$ cat config.mk
export PLATFORM = ihp-sg13g2
export DESIGN_NAME = sdram_req_responder
export DESIGN_NICKNAME = d
export VERILOG_FILES = /design/src/rtl/sdram_resp_pkg.sv /design/src/rtl/rr_arbiter2.sv /design/src/rtl/sdram_req_responder.sv
export SDC_FILE = /design/constraint.sdc
export NUM_CORES = 1
export LEC_CHECK = 0
export BUFFER_PORTS_ARGS = -buffer_cell sg13g2_buf_2
export CAP_MARGIN = 15
export CORE_MARGIN = 20
export CORE_UTILIZATION = 50
export DETAILED_ROUTE_END_ITERATION = 6
export PLACE_DENSITY = 0.83
export SLEW_MARGIN = 30
export SYNTH_ARGS = -nofsm -noshare
export SYNTH_HDL_FRONTEND = slang
export SYNTH_HIERARCHICAL = 1
export SYNTH_SLANG_ARGS = --single-unit
$ cat constraint.sdc
create_clock -name i_clk -period 4.4 [get_ports i_clk]
set_input_delay 0.66 -clock i_clk [delete_from_list [all_inputs] [get_ports i_clk]]
set_output_delay 0.66 -clock i_clk [all_outputs]
set_load 0.02 [all_outputs]
$ cat src/rtl/sdram_resp_pkg.sv
// Shared types and defaults for the SDRAM request responder: FSM states,
// client index type and default address/data widths.
package sdram_resp_pkg;

  localparam int unsigned ADDR_W_DEF      = 23;
  localparam int unsigned DATA_W_DEF      = 32;
  localparam int unsigned TIMEOUT_CYC_DEF = 1024;

  typedef enum logic [1:0] {
    IDLE  = 2'd0,
    CMD   = 2'd1,
    RWAIT = 2'd2,
    ACK   = 2'd3
  } state_t;

  // Client index: 0 = mixing core, 1 = recorder/player.
  typedef logic client_t;

  localparam client_t CLIENT0 = 1'b0;
  localparam client_t CLIENT1 = 1'b1;

endpackage

$ cat src/rtl/rr_arbiter2.sv
// Two-request round-robin arbiter. The preferred-client pointer moves to the
// other client whenever a grant is taken (i_update with a valid request).
module rr_arbiter2
  import sdram_resp_pkg::*;
(
  input  logic       i_clk,
  input  logic       i_rst,
  input  logic [1:0] i_req,
  input  logic       i_update,
  output logic       o_valid,
  output client_t    o_gnt
);

  client_t r_pref;

  // NOTE: every output of a combinational block gets a value on every path,
  // otherwise synthesis infers a latch.
  always_comb begin
    o_valid = |i_req;
    o_gnt   = client_t'(i_req[1]);
    if (&i_req) begin
      o_gnt = r_pref;
    end
  end

  // NOTE: state registers use non-blocking assignments so every flop samples
  // the pre-edge value of its inputs.
  always_ff @(posedge i_clk or posedge i_rst) begin
    if (i_rst) begin
      r_pref <= CLIENT0;
    end else if (i_update && o_valid) begin
      r_pref <= ~o_gnt;
    end
  end

endmodule

$ cat src/rtl/sdram_req_responder.sv
// Responder for the level-held SDRAM request protocol: arbitrates two clients
// and runs one Avalon-MM transaction at a time. Optional watchdog: SDRAM_RESP_TIMEOUT_EN.
module sdram_req_responder
  import sdram_resp_pkg::*;
#(
  parameter int unsigned ADDR_W      = ADDR_W_DEF,
  parameter int unsigned DATA_W      = DATA_W_DEF,
  parameter int unsigned TIMEOUT_CYC = TIMEOUT_CYC_DEF
) (
  input  logic              i_clk,
  input  logic              i_rst,
  input  logic              c0_read,
  input  logic              c0_write,
  input  logic [ADDR_W-1:0] c0_addr,
  input  logic [DATA_W-1:0] c0_writedata,
  output logic [DATA_W-1:0] c0_readdata,
  output logic              c0_finished,
  input  logic              c1_read,
  input  logic              c1_write,
  input  logic [ADDR_W-1:0] c1_addr,
  input  logic [DATA_W-1:0] c1_writedata,
  output logic [DATA_W-1:0] c1_readdata,
  output logic              c1_finished,
  output logic [ADDR_W-1:0] avm_address,
  output logic              avm_read,
  output logic              avm_write,
  output logic [DATA_W-1:0] avm_writedata,
  input  logic [DATA_W-1:0] avm_readdata,
  input  logic              avm_readdatavalid,
  input  logic              avm_waitrequest,
  output logic              o_timeout
);

  state_t            r_state;
  client_t           r_gnt;
  logic              r_is_wr;
  logic [ADDR_W-1:0] r_addr;
  logic [DATA_W-1:0] r_wdata;
  logic              r_avm_read;
  logic              r_avm_write;
  logic [1:0]        r_fin;
  logic [DATA_W-1:0] r_rdata [2];
  logic              r_timeout;

  logic [1:0]        w_req;
  logic              w_gnt_valid;
  client_t           w_gnt;
  logic              w_tmo;

  assign w_req = {c1_read | c1_write, c0_read | c0_write};

  rr_arbiter2 u_arb (
    .i_clk    (i_clk),
    .i_rst    (i_rst),
    .i_req    (w_req),
    .i_update (r_state == IDLE),
    .o_valid  (w_gnt_valid),
    .o_gnt    (w_gnt)
  );

`ifdef SDRAM_RESP_TIMEOUT_EN
  localparam int unsigned CNT_W = $clog2(TIMEOUT_CYC) + 1;
  logic [CNT_W-1:0] r_tmo_cnt;

  // Counts wait cycles of the current command; fires on the last allowed cycle.
  always_ff @(posedge i_clk or posedge i_rst) begin
    if (i_rst) begin
      r_tmo_cnt <= '0;
    end else if (r_state == CMD || r_state == RWAIT) begin
      r_tmo_cnt <= r_tmo_cnt + 1'b1;
    end else begin
      r_tmo_cnt <= '0;
    end
  end

  assign w_tmo = (r_tmo_cnt == CNT_W'(TIMEOUT_CYC - 1));
`else
  assign w_tmo = 1'b0;
`endif

  always_ff @(posedge i_clk or posedge i_rst) begin
    if (i_rst) begin
      r_state     <= IDLE;
      r_gnt       <= CLIENT0;
      r_is_wr     <= 1'b0;
      r_addr      <= '0;
      r_wdata     <= '0;
      r_avm_read  <= 1'b0;
      r_avm_write <= 1'b0;
      r_fin       <= 2'b00;
      r_rdata[0]  <= '0;
      r_rdata[1]  <= '0;
      r_timeout   <= 1'b0;
    end else begin
      r_fin <= 2'b00;
      case (r_state)
        IDLE: begin
          if (w_gnt_valid) begin
            // Read+write together counts as a write.
            r_gnt       <= w_gnt;
            r_is_wr     <= w_gnt ? c1_write : c0_write;
            r_addr      <= w_gnt ? c1_addr : c0_addr;
            r_wdata     <= w_gnt ? c1_writedata : c0_writedata;
            r_avm_write <= w_gnt ? c1_write : c0_write;
            r_avm_read  <= w_gnt ? ~c1_write : ~c0_write;
            r_state     <= CMD;
          end
        end
        CMD: begin
          if (!avm_waitrequest) begin
            r_avm_read  <= 1'b0;
            r_avm_write <= 1'b0;
            if (r_is_wr) begin
              r_fin[r_gnt] <= 1'b1;
              r_state      <= ACK;
            end else if (avm_readdatavalid) begin
              r_rdata[r_gnt] <= avm_readdata;
              r_fin[r_gnt]   <= 1'b1;
              r_state        <= ACK;
            end else begin
              r_state <= RWAIT;
            end
          end else if (w_tmo) begin
            r_avm_read     <= 1'b0;
            r_avm_write    <= 1'b0;
            r_rdata[r_gnt] <= '0;
            r_fin[r_gnt]   <= 1'b1;
            r_timeout      <= 1'b1;
            r_state        <= ACK;
          end
        end
        RWAIT: begin
          if (avm_readdatavalid) begin
            r_rdata[r_gnt] <= avm_readdata;
            r_fin[r_gnt]   <= 1'b1;
            r_state        <= ACK;
          end else if (w_tmo) begin
            r_rdata[r_gnt] <= '0;
            r_fin[r_gnt]   <= 1'b1;
            r_timeout      <= 1'b1;
            r_state        <= ACK;
          end
        end
        ACK: begin
          r_state <= IDLE;
        end
        default: begin
          r_state <= IDLE;
        end
      endcase
    end
  end

  assign avm_address   = r_addr;
  assign avm_writedata = r_wdata;
  assign avm_read      = r_avm_read;
  assign avm_write     = r_avm_write;
  assign c0_finished   = r_fin[0];
  assign c1_finished   = r_fin[1];
  assign c0_readdata   = r_rdata[0];
  assign c1_readdata   = r_rdata[1];
  assign o_timeout     = r_timeout;

endmodule

==> metrics, run 1 <==
TNS Setup=0 ns; # resized after CTS=0; minimum clock period after layout=approximately 2 ns; post-synthesis mux area share=less than 1%; actual slew at the worst max-slew pin=~0.26 ns; CP max stage cell=buf_1; global-route wire length before repair=41.39 mm; Final nets=1115; H-tree depth=5; Initial Util=about half; Final ANT Viol Nets=0; gr usage total=between 10% and 20%; clock sink count=roughly 130; worst skew pair latency=0.36 ns; Slew Limit Fails=0; CTS Root Cell=buf_8; Warnings, synthesis=4; I/O pins=274; combinational family with the most area after synthesis=simple AND/OR/NAND/NOR gates; CTS buffer count=a little under 50; #FFs+latches synth=approximately 130; HP Class=reg -> reg; max_cap viols=0; share of the synthesized area in the top cell type=between 50% and 60%; reg2reg path depth=10; FMAX=~510 MHz; xor/xnor share of the synthesized area=0%; WS Path Type=in -> reg; GP Congestion=0.6471; complex-gate fraction of the synthesized area=between 15 and 20%; Pwr Density=approximately 370 mW/mm^2; status=finished with violations; Die Span X=187.3 um; overall die height=approximately 190 um; Initial DRC Count=284; most frequent cells in the layout=buf_2, dfrbpq_1, nand2_1; startpoint types=primary input; fraction of layout cells with a size suffix above 1=about a third; post-synth cell types=28; RSZ-0062 raised after global routing=false; failing checks=max-fanout violations; cell accounting for the most synthesized area=dfrbpq_1; Buffers on Ports=around 270; DR vias/cell=around 5.7; Post-Syn Instances=611; DR WL/cell=approximately 28 um; worst path required time=4.63 ns; pins over their fanout limit=1; clock buffer depth=3; Slew headroom=between 80% and 90%; die footprint=about 0.035 sq mm; vias after detailed routing=5500; endpoints failing setup=0; period utilization=~44%; total grt overflow=0; CP Capture Type=flop; critical path cell sequence=buf_2, or2_1, nand2b_1, and2_1, buf_1, buf_1, buf_1, buf_1, buf_1, nor2b_1, a21oi_1, o21ai_1; CP Max Fanout=8; hpwl dp=about 22 mm; most used cell, CP=buf_1; Arr. time, crit path=approximately 2.2 ns; leakage power=523.8 nW; drt pass-1 iters=4; Simple-Gate Fraction of Synth Area=18.48%; register area share after synthesis=57.78%; Post-CTS Setup Inserts=0; FP Rows=38; syn avg cell area=between 15 and 20 sq um; Worst-path clk slew=0.02 ns; CTS tree=done; CORE AREA=0.02110 sq mm; worst hold path depth=2; final wirelength=between 20 and 30 mm; Mapped Area=0.01085 sq mm; largest net degree at the start of global routing=17; Syn Nets=between 700 and 800; Diodes inserted=0; top post-synthesis cells by area=dfrbpq_1, o21ai_1, nand2_1; Area Overhead vs Synth=35.75%; post-layout util=between 60% and 70%; most common cell after layout, fill and taps aside=buf_2; hold_buf cts=0; Max stage delay on crit path=~0.18 ns; Hold Violations, Final=0; worst-case clock skew=0.003006 ns; VDD IR max=5.423 mV; vias in the first global route=just under 6000; initial antenna violation count=0; # Taps=0; DRC viols=0
## cells by family (layout without fill, tap and decap cells)
kind of cell           Yosys count  after routing
and+or+nand+nor                238            238
AOI/OAI and AO/OA              182            182
DFF                            128            128
buffers and inverters           60            412
muxes                            2              2
other                            1              1
## synth_stat cells (all sizes together)
library cell,number
a221oi,1
dfrbpq,128
and2,1
a21o,34
nor2,6
inv,4
a22oi,1
nor2b,60
o21ai,88
tielo,1
or2,5
buf,56
nor3,34
nand2,91
a21oi,58
nand3b,1
nand2b,3
nand3,36
mux2,2
nand4,1
## layout make-up
type | count | area [sq um]
flip-flops and latches | 128 | 6271
multi-input cells | 422 | 3828
fillers | 966 | 6367
repair buffers | 359 | 3099
inverters | 4 | 21.77
clock buffers | 49 | 1504
tie cells | 1 | 7.258
## per-layer routing
layer	track usage, %	vias to the layer above	part of all wire [%]	wire length (um)
Metal1	-	2887	-	-
Metal2	22.69	2543	47	12950
Metal3	18.49	70	51	14080
Metal4	0.1387	0	1.3	364
Metal5	0	-	0	0
## critical path, delay by kind of cell
family          cells  cell delay, ns
compound gates      2            0.15
buf+inv             6            0.94
simple gates        4            0.40
## final timing paths
kind	from	endpoint	slack (ns)
hold reg to reg	avm_address[9]$_DFFE_PP0P_	avm_address[9]$_DFFE_PP0P_	0.28
hold / removal	avm_address[9]$_DFFE_PP0P_	avm_address[9]$_DFFE_PP0P_	0.28
min in group asynchronous	i_rst	u_arb/r_pref$_DFFE_PP0P_	0.50
setup reg to reg	u_arb/r_pref$_DFFE_PP0P_	avm_address[3]$_DFFE_PP0P_	2.72
setup / recovery	c0_write	avm_address[3]$_DFFE_PP0P_	2.46
max in group asynchronous	i_rst	c0_readdata[6]$_DFFE_PP0P_	2.72
## per-stage QoR
| stage | hold slack [ns] | setup WS [ns] | instances | instance area [sq um] | power, mW |
|---|---|---|---|---|---|
| floorplan | 0.2694 | 1.360 | 611 | 10850 | 3.422 |
| global placement | 0.2711 | 2.198 | 914 | 13230 | 3.949 |
| detailed placement | 0.2749 | 2.110 | 914 | 13230 | 3.993 |
| CTS | 0.2830 | 2.482 | 963 | 14730 | 5.507 |
| global route | 0.2948 | 2.319 | 963 | 14730 | 5.736 |
| finish | 0.2799 | 2.457 | 963 | 14730 | 5.494 |
## flip-flops by register name, indices dropped and copies added, names as in the netlist, 2 cells and up
register / flops
avm_writedata: 32
c0_readdata: 32
c1_readdata: 32
avm_address: 23
r_fin: 2
r_state: 2
## power by group
part	internal, mW	switching, mW
clock network	1.07	0.425
logic	0.574	0.936
registers	2.30	0.185
total	3.95	1.55
(Power assumes the default switching activity.)
==> run 2, diff against run 1 <==
- CORE_UTILIZATION: 50 -> 45
- PLACE_DENSITY: 0.83 -> 0.79
- clock period: 4.4 -> 1.7 ns (I/O delays scaled with it)
==> metrics, run 2 (synthesized netlist as in run 1, its figures left out) <==
status=finished with violations; failing checks=max-fanout violations; drt pass-1 iters=4 (unchanged); Area Overhead vs Synth=37.55%; # resized after CTS=0 (unchanged); Arr. time, crit path=1.56 ns (-0.61 ns); GP Congestion=0.6714 (+3.8%); Die Span X=195.3 um (+4.3%); overall die height=195.3 um (+4.3%); Slew Limit Fails=0 (unchanged); worst hold path depth=3 (+1); # Taps=0 (unchanged); clock buffer depth=3 (unchanged); largest net degree at the start of global routing=17 (unchanged); startpoint types=flop; filler instances=1185 (+23%); DR WL/cell=28.46 um (about the same); Pwr Total=14.27 mW (+160%); FMAX=between 700 and 800 MHz; layer with the highest usage=Metal2; CTS tree=done; pins over their fanout limit=1 (unchanged); period utilization=78.21%; sw frac=27.65% (-0.47 points); die footprint=0.03814 sq mm (+8.7%); TNS Setup=0 ns (unchanged); most frequent cells in the layout=buf_2, dfrbpq_1, nand2_1; WS Path Type=reg -> reg; Final ANT Viol Nets=0 (unchanged); clock share of power=27.1% (-0.2 points); hold_buf cts=0 (unchanged); Slew headroom=87.73% (-1.9 points); max_cap viols=0 (unchanged); gr usage total=9.714% (-0.52 points); Metal2 Use GR=21.05% (-1.6 points); Diodes inserted=0 (unchanged); combinational power share=27.9% (+0.4 points); FF-to-FF Start=r_state[0]$_DFFE_PP0P_; CORE AREA=0.02344 sq mm (+11%); CTS buffer count=49 (unchanged); leakage power=651.5 nW (+24%); Final nets=1132 (+1.5%); vias after detailed routing=5456 (-0.80%); H-tree depth=5 (unchanged); Pwr Density=955.7 mW/mm^2 (+160%); DR vias/cell=5.567 (-2.5%); HP Class=in -> reg; Hold Violations, Final=0 (unchanged); Reg2Reg Setup Slack=0.37 ns (-2.35 ns); reg2reg path depth=6 (-4); Post-CTS Setup Inserts=0 (unchanged); final wirelength=27.89 mm (+1.8%); global-route wire length before repair=41.59 mm (+0.49%); minimum clock period after layout=approximately 1.3 ns; Internal=10.32 mW (+160%); Worst Hold Launch=avm_readdata[12]; clock sink count=128 (unchanged); endpoints failing setup=0 (unchanged); sw power=3.945 mW (+160%); initial antenna violation count=0 (unchanged); Metal4 usage=0.08117% (-0.058 points); Worst-path clk slew=0.02 ns (about the same); RSZ-0062 raised after global routing=false; CTS Root Cell=buf_8; vias in the first global route=5823 (-0.75%); Metal3 Usage GRT=17.96% (-0.53 points); register share of total power=45.0% (-0.2 points); I/O pins=274 (unchanged); Initial DRC Count=231 (-19%); worst path required time=1.93 ns (-2.70 ns); CP Capture Type=flop; FP Rows=40 (+5.3%); fraction of layout cells with a size suffix above 1=35.20% (+1.2 points); Initial Util=46.29% (-5.1 points); VDD IR max=26.09 mV (+380%); worst skew pair latency=0.36 ns (about the same); Buffers on Ports=272 (unchanged); DRC viols=0 (unchanged); actual slew at the worst max-slew pin=0.3077 ns (+0.04688 ns); WHS Endpoint=c0_readdata[12]$_DFFE_PP0P_; worst-case clock skew=0.006156 ns (+0.003149 ns); CP Max Fanout=8 (unchanged); most common cell after layout, fill and taps aside=buf_2; hpwl dp=22.76 mm (+3.0%); total grt overflow=0 (unchanged); worst r2r dst=avm_writedata[10]$_DFFE_PP0P_
-- run 2: worst max-delay path, cell delays in order (launching register included) --
cell      delay [ns]
dfrbpq_1        0.22
buf_1           0.14
nor2_2          0.11
nand2_1         0.29
buf_2           0.17
buf_1           0.13
o21ai_1         0.13
-- run 2: layer usage --
layer,routed length (um),share of wire [%]
Metal2,12980,47
Metal3,14410,52
Metal4,504,1.8
Metal5,0,0
-- run 2: power by group through the flow --
stage	combinational, mW	sequential [mW]	clock (mW)
2_1_floorplan	1.79	7.04	0
3_5_place_dp	4.00	6.45	0
6_report	3.98	6.42	3.86
5_1_grt	4.36	6.53	4.04
3_3_place_gp	3.92	6.43	0
4_1_cts	4.01	6.44	3.89
-- run 2: metrics by stage --
stage	worst slack, ns	cell area (sq um)	hold slack, ns	instances	util [%]
2_1_floorplan	0.1248	10850	0.2694	611	-
3_3_place_gp	0.3093	13420	0.2705	931	57.26
3_5_place_dp	0.3031	13420	0.2762	931	57.26
4_1_cts	0.3564	14930	0.05053	980	63.68
5_1_grt	0.2351	14930	0.05386	980	63.68
6_report	0.3704	14930	0.07611	980	63.68
-- run 2: worst max path at each step --
stage          cells after the start                            end                    from  slack (ns)
5_1_grt                            6  avm_writedata[10]$_DFFE_PP0P_  r_state[0]$_DFFE_PP0P_        0.24
4_1_cts                            6  avm_writedata[10]$_DFFE_PP0P_  r_state[0]$_DFFE_PP0P_        0.36
3_5_place_dp                       9     avm_address[5]$_DFFE_PP0P_                c0_write        0.30
6_report                           6  avm_writedata[10]$_DFFE_PP0P_  r_state[0]$_DFFE_PP0P_        0.37
2_1_floorplan                      1     avm_address[0]$_DFFE_PP0P_                   i_rst        0.12
3_3_place_gp                       8     avm_address[9]$_DFFE_PP0P_                c0_write        0.31
-- run 2: final cells by class --
class | count | area (sq um) | share of cell area [%]
sequential | 128 | 6271 | 42.01
multi-input combinational | 422 | 3828 | 25.65
timing repair buffer | 376 | 3293 | 22.06
clock buffer | 49 | 1504 | 10.08
inverter | 4 | 23.59 | 0.1580
tie | 1 | 7.258 | 0.04862
==> run 3, diff against run 2 <==
- ABC_AREA: unset -> 1
- CORE_UTILIZATION: 45 -> 50
- PLACE_DENSITY: 0.79 -> 0.82
- clock period: 1.7 -> 1.4 ns (I/O delays scaled with it)
==> metrics, run 3 <==
clock buffer depth=3 (unchanged); VDD IR max=52.00 mV (+99%); HP Class=in -> reg; Hold Violations, Final=0 (unchanged); status=finished with violations; RSZ-0062 raised after global routing=false; syn avg cell area=18.03 sq um (+1.5%); final wirelength=27.37 mm (-1.9%); endpoints failing setup=0 (unchanged); Worst Hold Launch=avm_readdata[9]; Slew Limit Fails=0 (unchanged); global-route wire length before repair=40.62 mm (-2.3%); Area Overhead vs Synth=33.25%; Die Span X=192.6 um (-1.4%); CTS buffer count=49 (unchanged); gr usage total=9.768% (+0.054 points); vias after detailed routing=5526 (+1.3%); CTS Root Cell=buf_8; Syn Nets=796 (+4.6%); drt pass-1 iters=4 (unchanged); TNS Setup=0 ns (unchanged); Simple-Gate Fraction of Synth Area=27.17% (+8.7 points); failing checks=max-fanout violations; WS Path Type=reg -> reg; reg2reg path depth=7 (+1); # Taps=0 (unchanged); I/O pins=274 (unchanged); cell accounting for the most synthesized area=dfrbpq_1; GP Congestion=0.6550 (-2.4%); post-synth cell types=23 (-18%); Final nets=1176 (+3.9%); CTS tree=done; Post-CTS Setup Inserts=0 (unchanged); Reg2Reg Setup Slack=0.16 ns (-0.21 ns); Post-synth top cells=dfrbpq_1, nand2_2, nand3_1; filler instances=1017 (-14%); top post-synthesis cells by area=dfrbpq_1, nand2_2, nand3_1; Pwr Density=1174 mW/mm^2 (+23%); Slew headroom=89.00% (+1.3 points); WHS Endpoint=c0_readdata[9]$_DFFE_PP0P_; top-count cell post-synth=dfrbpq_1; register area=0.006271 sq mm (unchanged); share of the synthesized area in the top cell type=53.84% (-3.9 points); Mapped Area=0.01165 sq mm (+7.3%); clock sink count=128 (unchanged); vias in the first global route=5820 (-0.052%); worst hold path depth=3 (unchanged); most common cell after layout, fill and taps aside=buf_2; most frequent cells in the layout=buf_2, dfrbpq_1, nand2_2; minimum clock period after layout=1.241 ns (-0.08816 ns); Initial DRC Count=272 (+18%); DR WL/cell=26.73 um (-6.1%); DR vias/cell=5.396 (-3.1%); DRC viols=0 (unchanged); hpwl dp=22.36 mm (-1.8%); Pwr Total=18.22 mW (+28%); period utilization=88.67% (+10 points); Post-Syn Instances=646 (+5.7%); die footprint=0.03710 sq mm (-2.7%); Final ANT Viol Nets=0 (unchanged); CP Capture Type=flop; actual slew at the worst max-slew pin=0.2759 ns (-0.03174 ns); combinational family with the most area after synthesis=simple AND/OR/NAND/NOR gates; FP Rows=39 (-2.5%); CP Max Fanout=8 (unchanged); FF-to-FF Start=r_state[1]$_DFFE_PP0P_; startpoint types=flop; FMAX=805.5 MHz (+7.1%); xor/xnor share of the synthesized area=0.1246% (+0.12 points); worst skew pair latency=0.37 ns (about the same); worst r2r dst=c1_readdata[18]$_DFFE_PP0P_; #FFs+latches synth=128 (unchanged); post-synthesis mux area share=0% (-0.33 points); Warnings, synthesis=4 (unchanged); Most used DFF post-synth=dfrbpq_1; Diodes inserted=0 (unchanged); fraction of layout cells with a size suffix above 1=47.17% (+12 points); max_cap viols=0 (unchanged); Worst-path clk slew=0.02 ns (about the same); register area share after synthesis=53.84% (-3.9 points); initial antenna violation count=0 (unchanged); complex-gate fraction of the synthesized area=9.129% (-7.3 points); total grt overflow=0 (unchanged); Multi-input gate area=0.004242 sq mm (+11%); overall die height=192.6 um (-1.4%); post-layout util=69.18% (+5.5 points); largest net degree at the start of global routing=17 (unchanged); leakage power=574.2 nW (-12%); CORE AREA=0.02243 sq mm (-4.3%); H-tree depth=5 (unchanged); pins over their fanout limit=1 (unchanged); Arr. time, crit path=1.49 ns (-0.07 ns); worst-case clock skew=0.01216 ns (+0.006008 ns); worst path required time=1.64 ns (-0.29 ns); Initial Util=51.92% (+5.6 points); Buffers on Ports=272 (unchanged)
[run 3: cell types whose count changed in the layout (fill, tap and decap cells not counted), moves of 4 or more]
cell / previous run / this run
nand2_2: 0 / 126
nand2_1: 91 / 21
nor2b_1: 58 / 2
nand2b_1: 3 / 58
nor2_1: 4 / 59
a21o_1: 34 / 0
nor3_1: 34 / 1
nand3_1: 36 / 68
o21ai_1: 88 / 60
buf_1: 87 / 73
dlygate4sd3_1: 0 / 5
buf_2: 285 / 289
[run 3: worst max path at each step]
stage                                start                       endpoint  slack [ns]  depth (start not counted)
global placement                  c0_write  avm_writedata[27]$_DFFE_PP0P_        0.16                         10
finish              r_state[1]$_DFFE_PP0P_    c1_readdata[18]$_DFFE_PP0P_        0.16                          7
floorplan                         c0_write    avm_address[10]$_DFFE_PP0P_        0.41                          8
CTS                 r_state[1]$_DFFE_PP0P_     c1_readdata[3]$_DFFE_PP0P_        0.16                          7
detailed placement                c0_write   avm_writedata[3]$_DFFE_PP0P_        0.04                         12
global route        r_state[1]$_DFFE_PP0P_     c1_readdata[3]$_DFFE_PP0P_        0.03                          7
[run 3: worst max-delay path: stages, from the launching register on]
cell and delay, ns:
dfrbpq_1 0.24, nor2_2 0.10, o21ai_1 0.07, nand3_1 0.28, buf_8 0.17, buf_1 0.15
nand2_2 0.06, nand2_2 0.04
[run 3: cells by family (layout without fill, tap and decap cells)]
family                    after synthesis  count (layout)
DFF                                   128             128
and+or+nand+nor                       339             339
other                                   1               1
buffers and inverters                  60             438
xor gates and xnor gates                1               1
AOI/OAI and AO/OA                     117             117
[run 3: routing by layer]
layer   GRT usage (%)  share of wire [%]  vias up  wire, um
Metal3          17.47                 50       52     13710
Metal2          22.01                 49     2500     13390
Metal1              -                  -     2974         -
Metal5              0                  0        -         0
Metal4        0.02424               0.98        0       267
[run 3: cell type report]
type | count | share of cell area [%]
Clock buffer | 49 | 9.692
Inverter | 13 | 0.6080
Multi-Input combinational cell | 457 | 27.34
Sequential cell | 128 | 40.41
Tie cell | 1 | 0.04677
Timing Repair Buffer | 376 | 21.91
[run 3: metrics by stage]
| stage | hold WS (ns) | worst slack, ns | cell area, sq um | std cells |
|---|---|---|---|---|
| final | 0.03040 | 0.1586 | 15520 | 1024 |
| after detailed placement | 0.2780 | 0.03940 | 13930 | 970 |
| after global routing | 0.0002720 | 0.02857 | 15520 | 1024 |
| after CTS | 0.01062 | 0.1626 | 15440 | 1019 |
| after floorplan | 0.2997 | 0.4131 | 11650 | 646 |
| after global placement | 0.2752 | 0.1609 | 13930 | 969 |
[run 3: report_power, final]
part           internal, mW  switching [mW]  total, mW
combinational          2.19            3.36       5.55
sequential             7.28           0.683       7.97
clock                  3.38            1.32       4.70
total                  12.9            5.37       18.2
[run 3: repair_timing]
item | 4_1_cts | 5_1_grt
endpoints found under the hold margin | 0 | 7
resized for setup | 0 | 0
hold buffers | 0 | 5
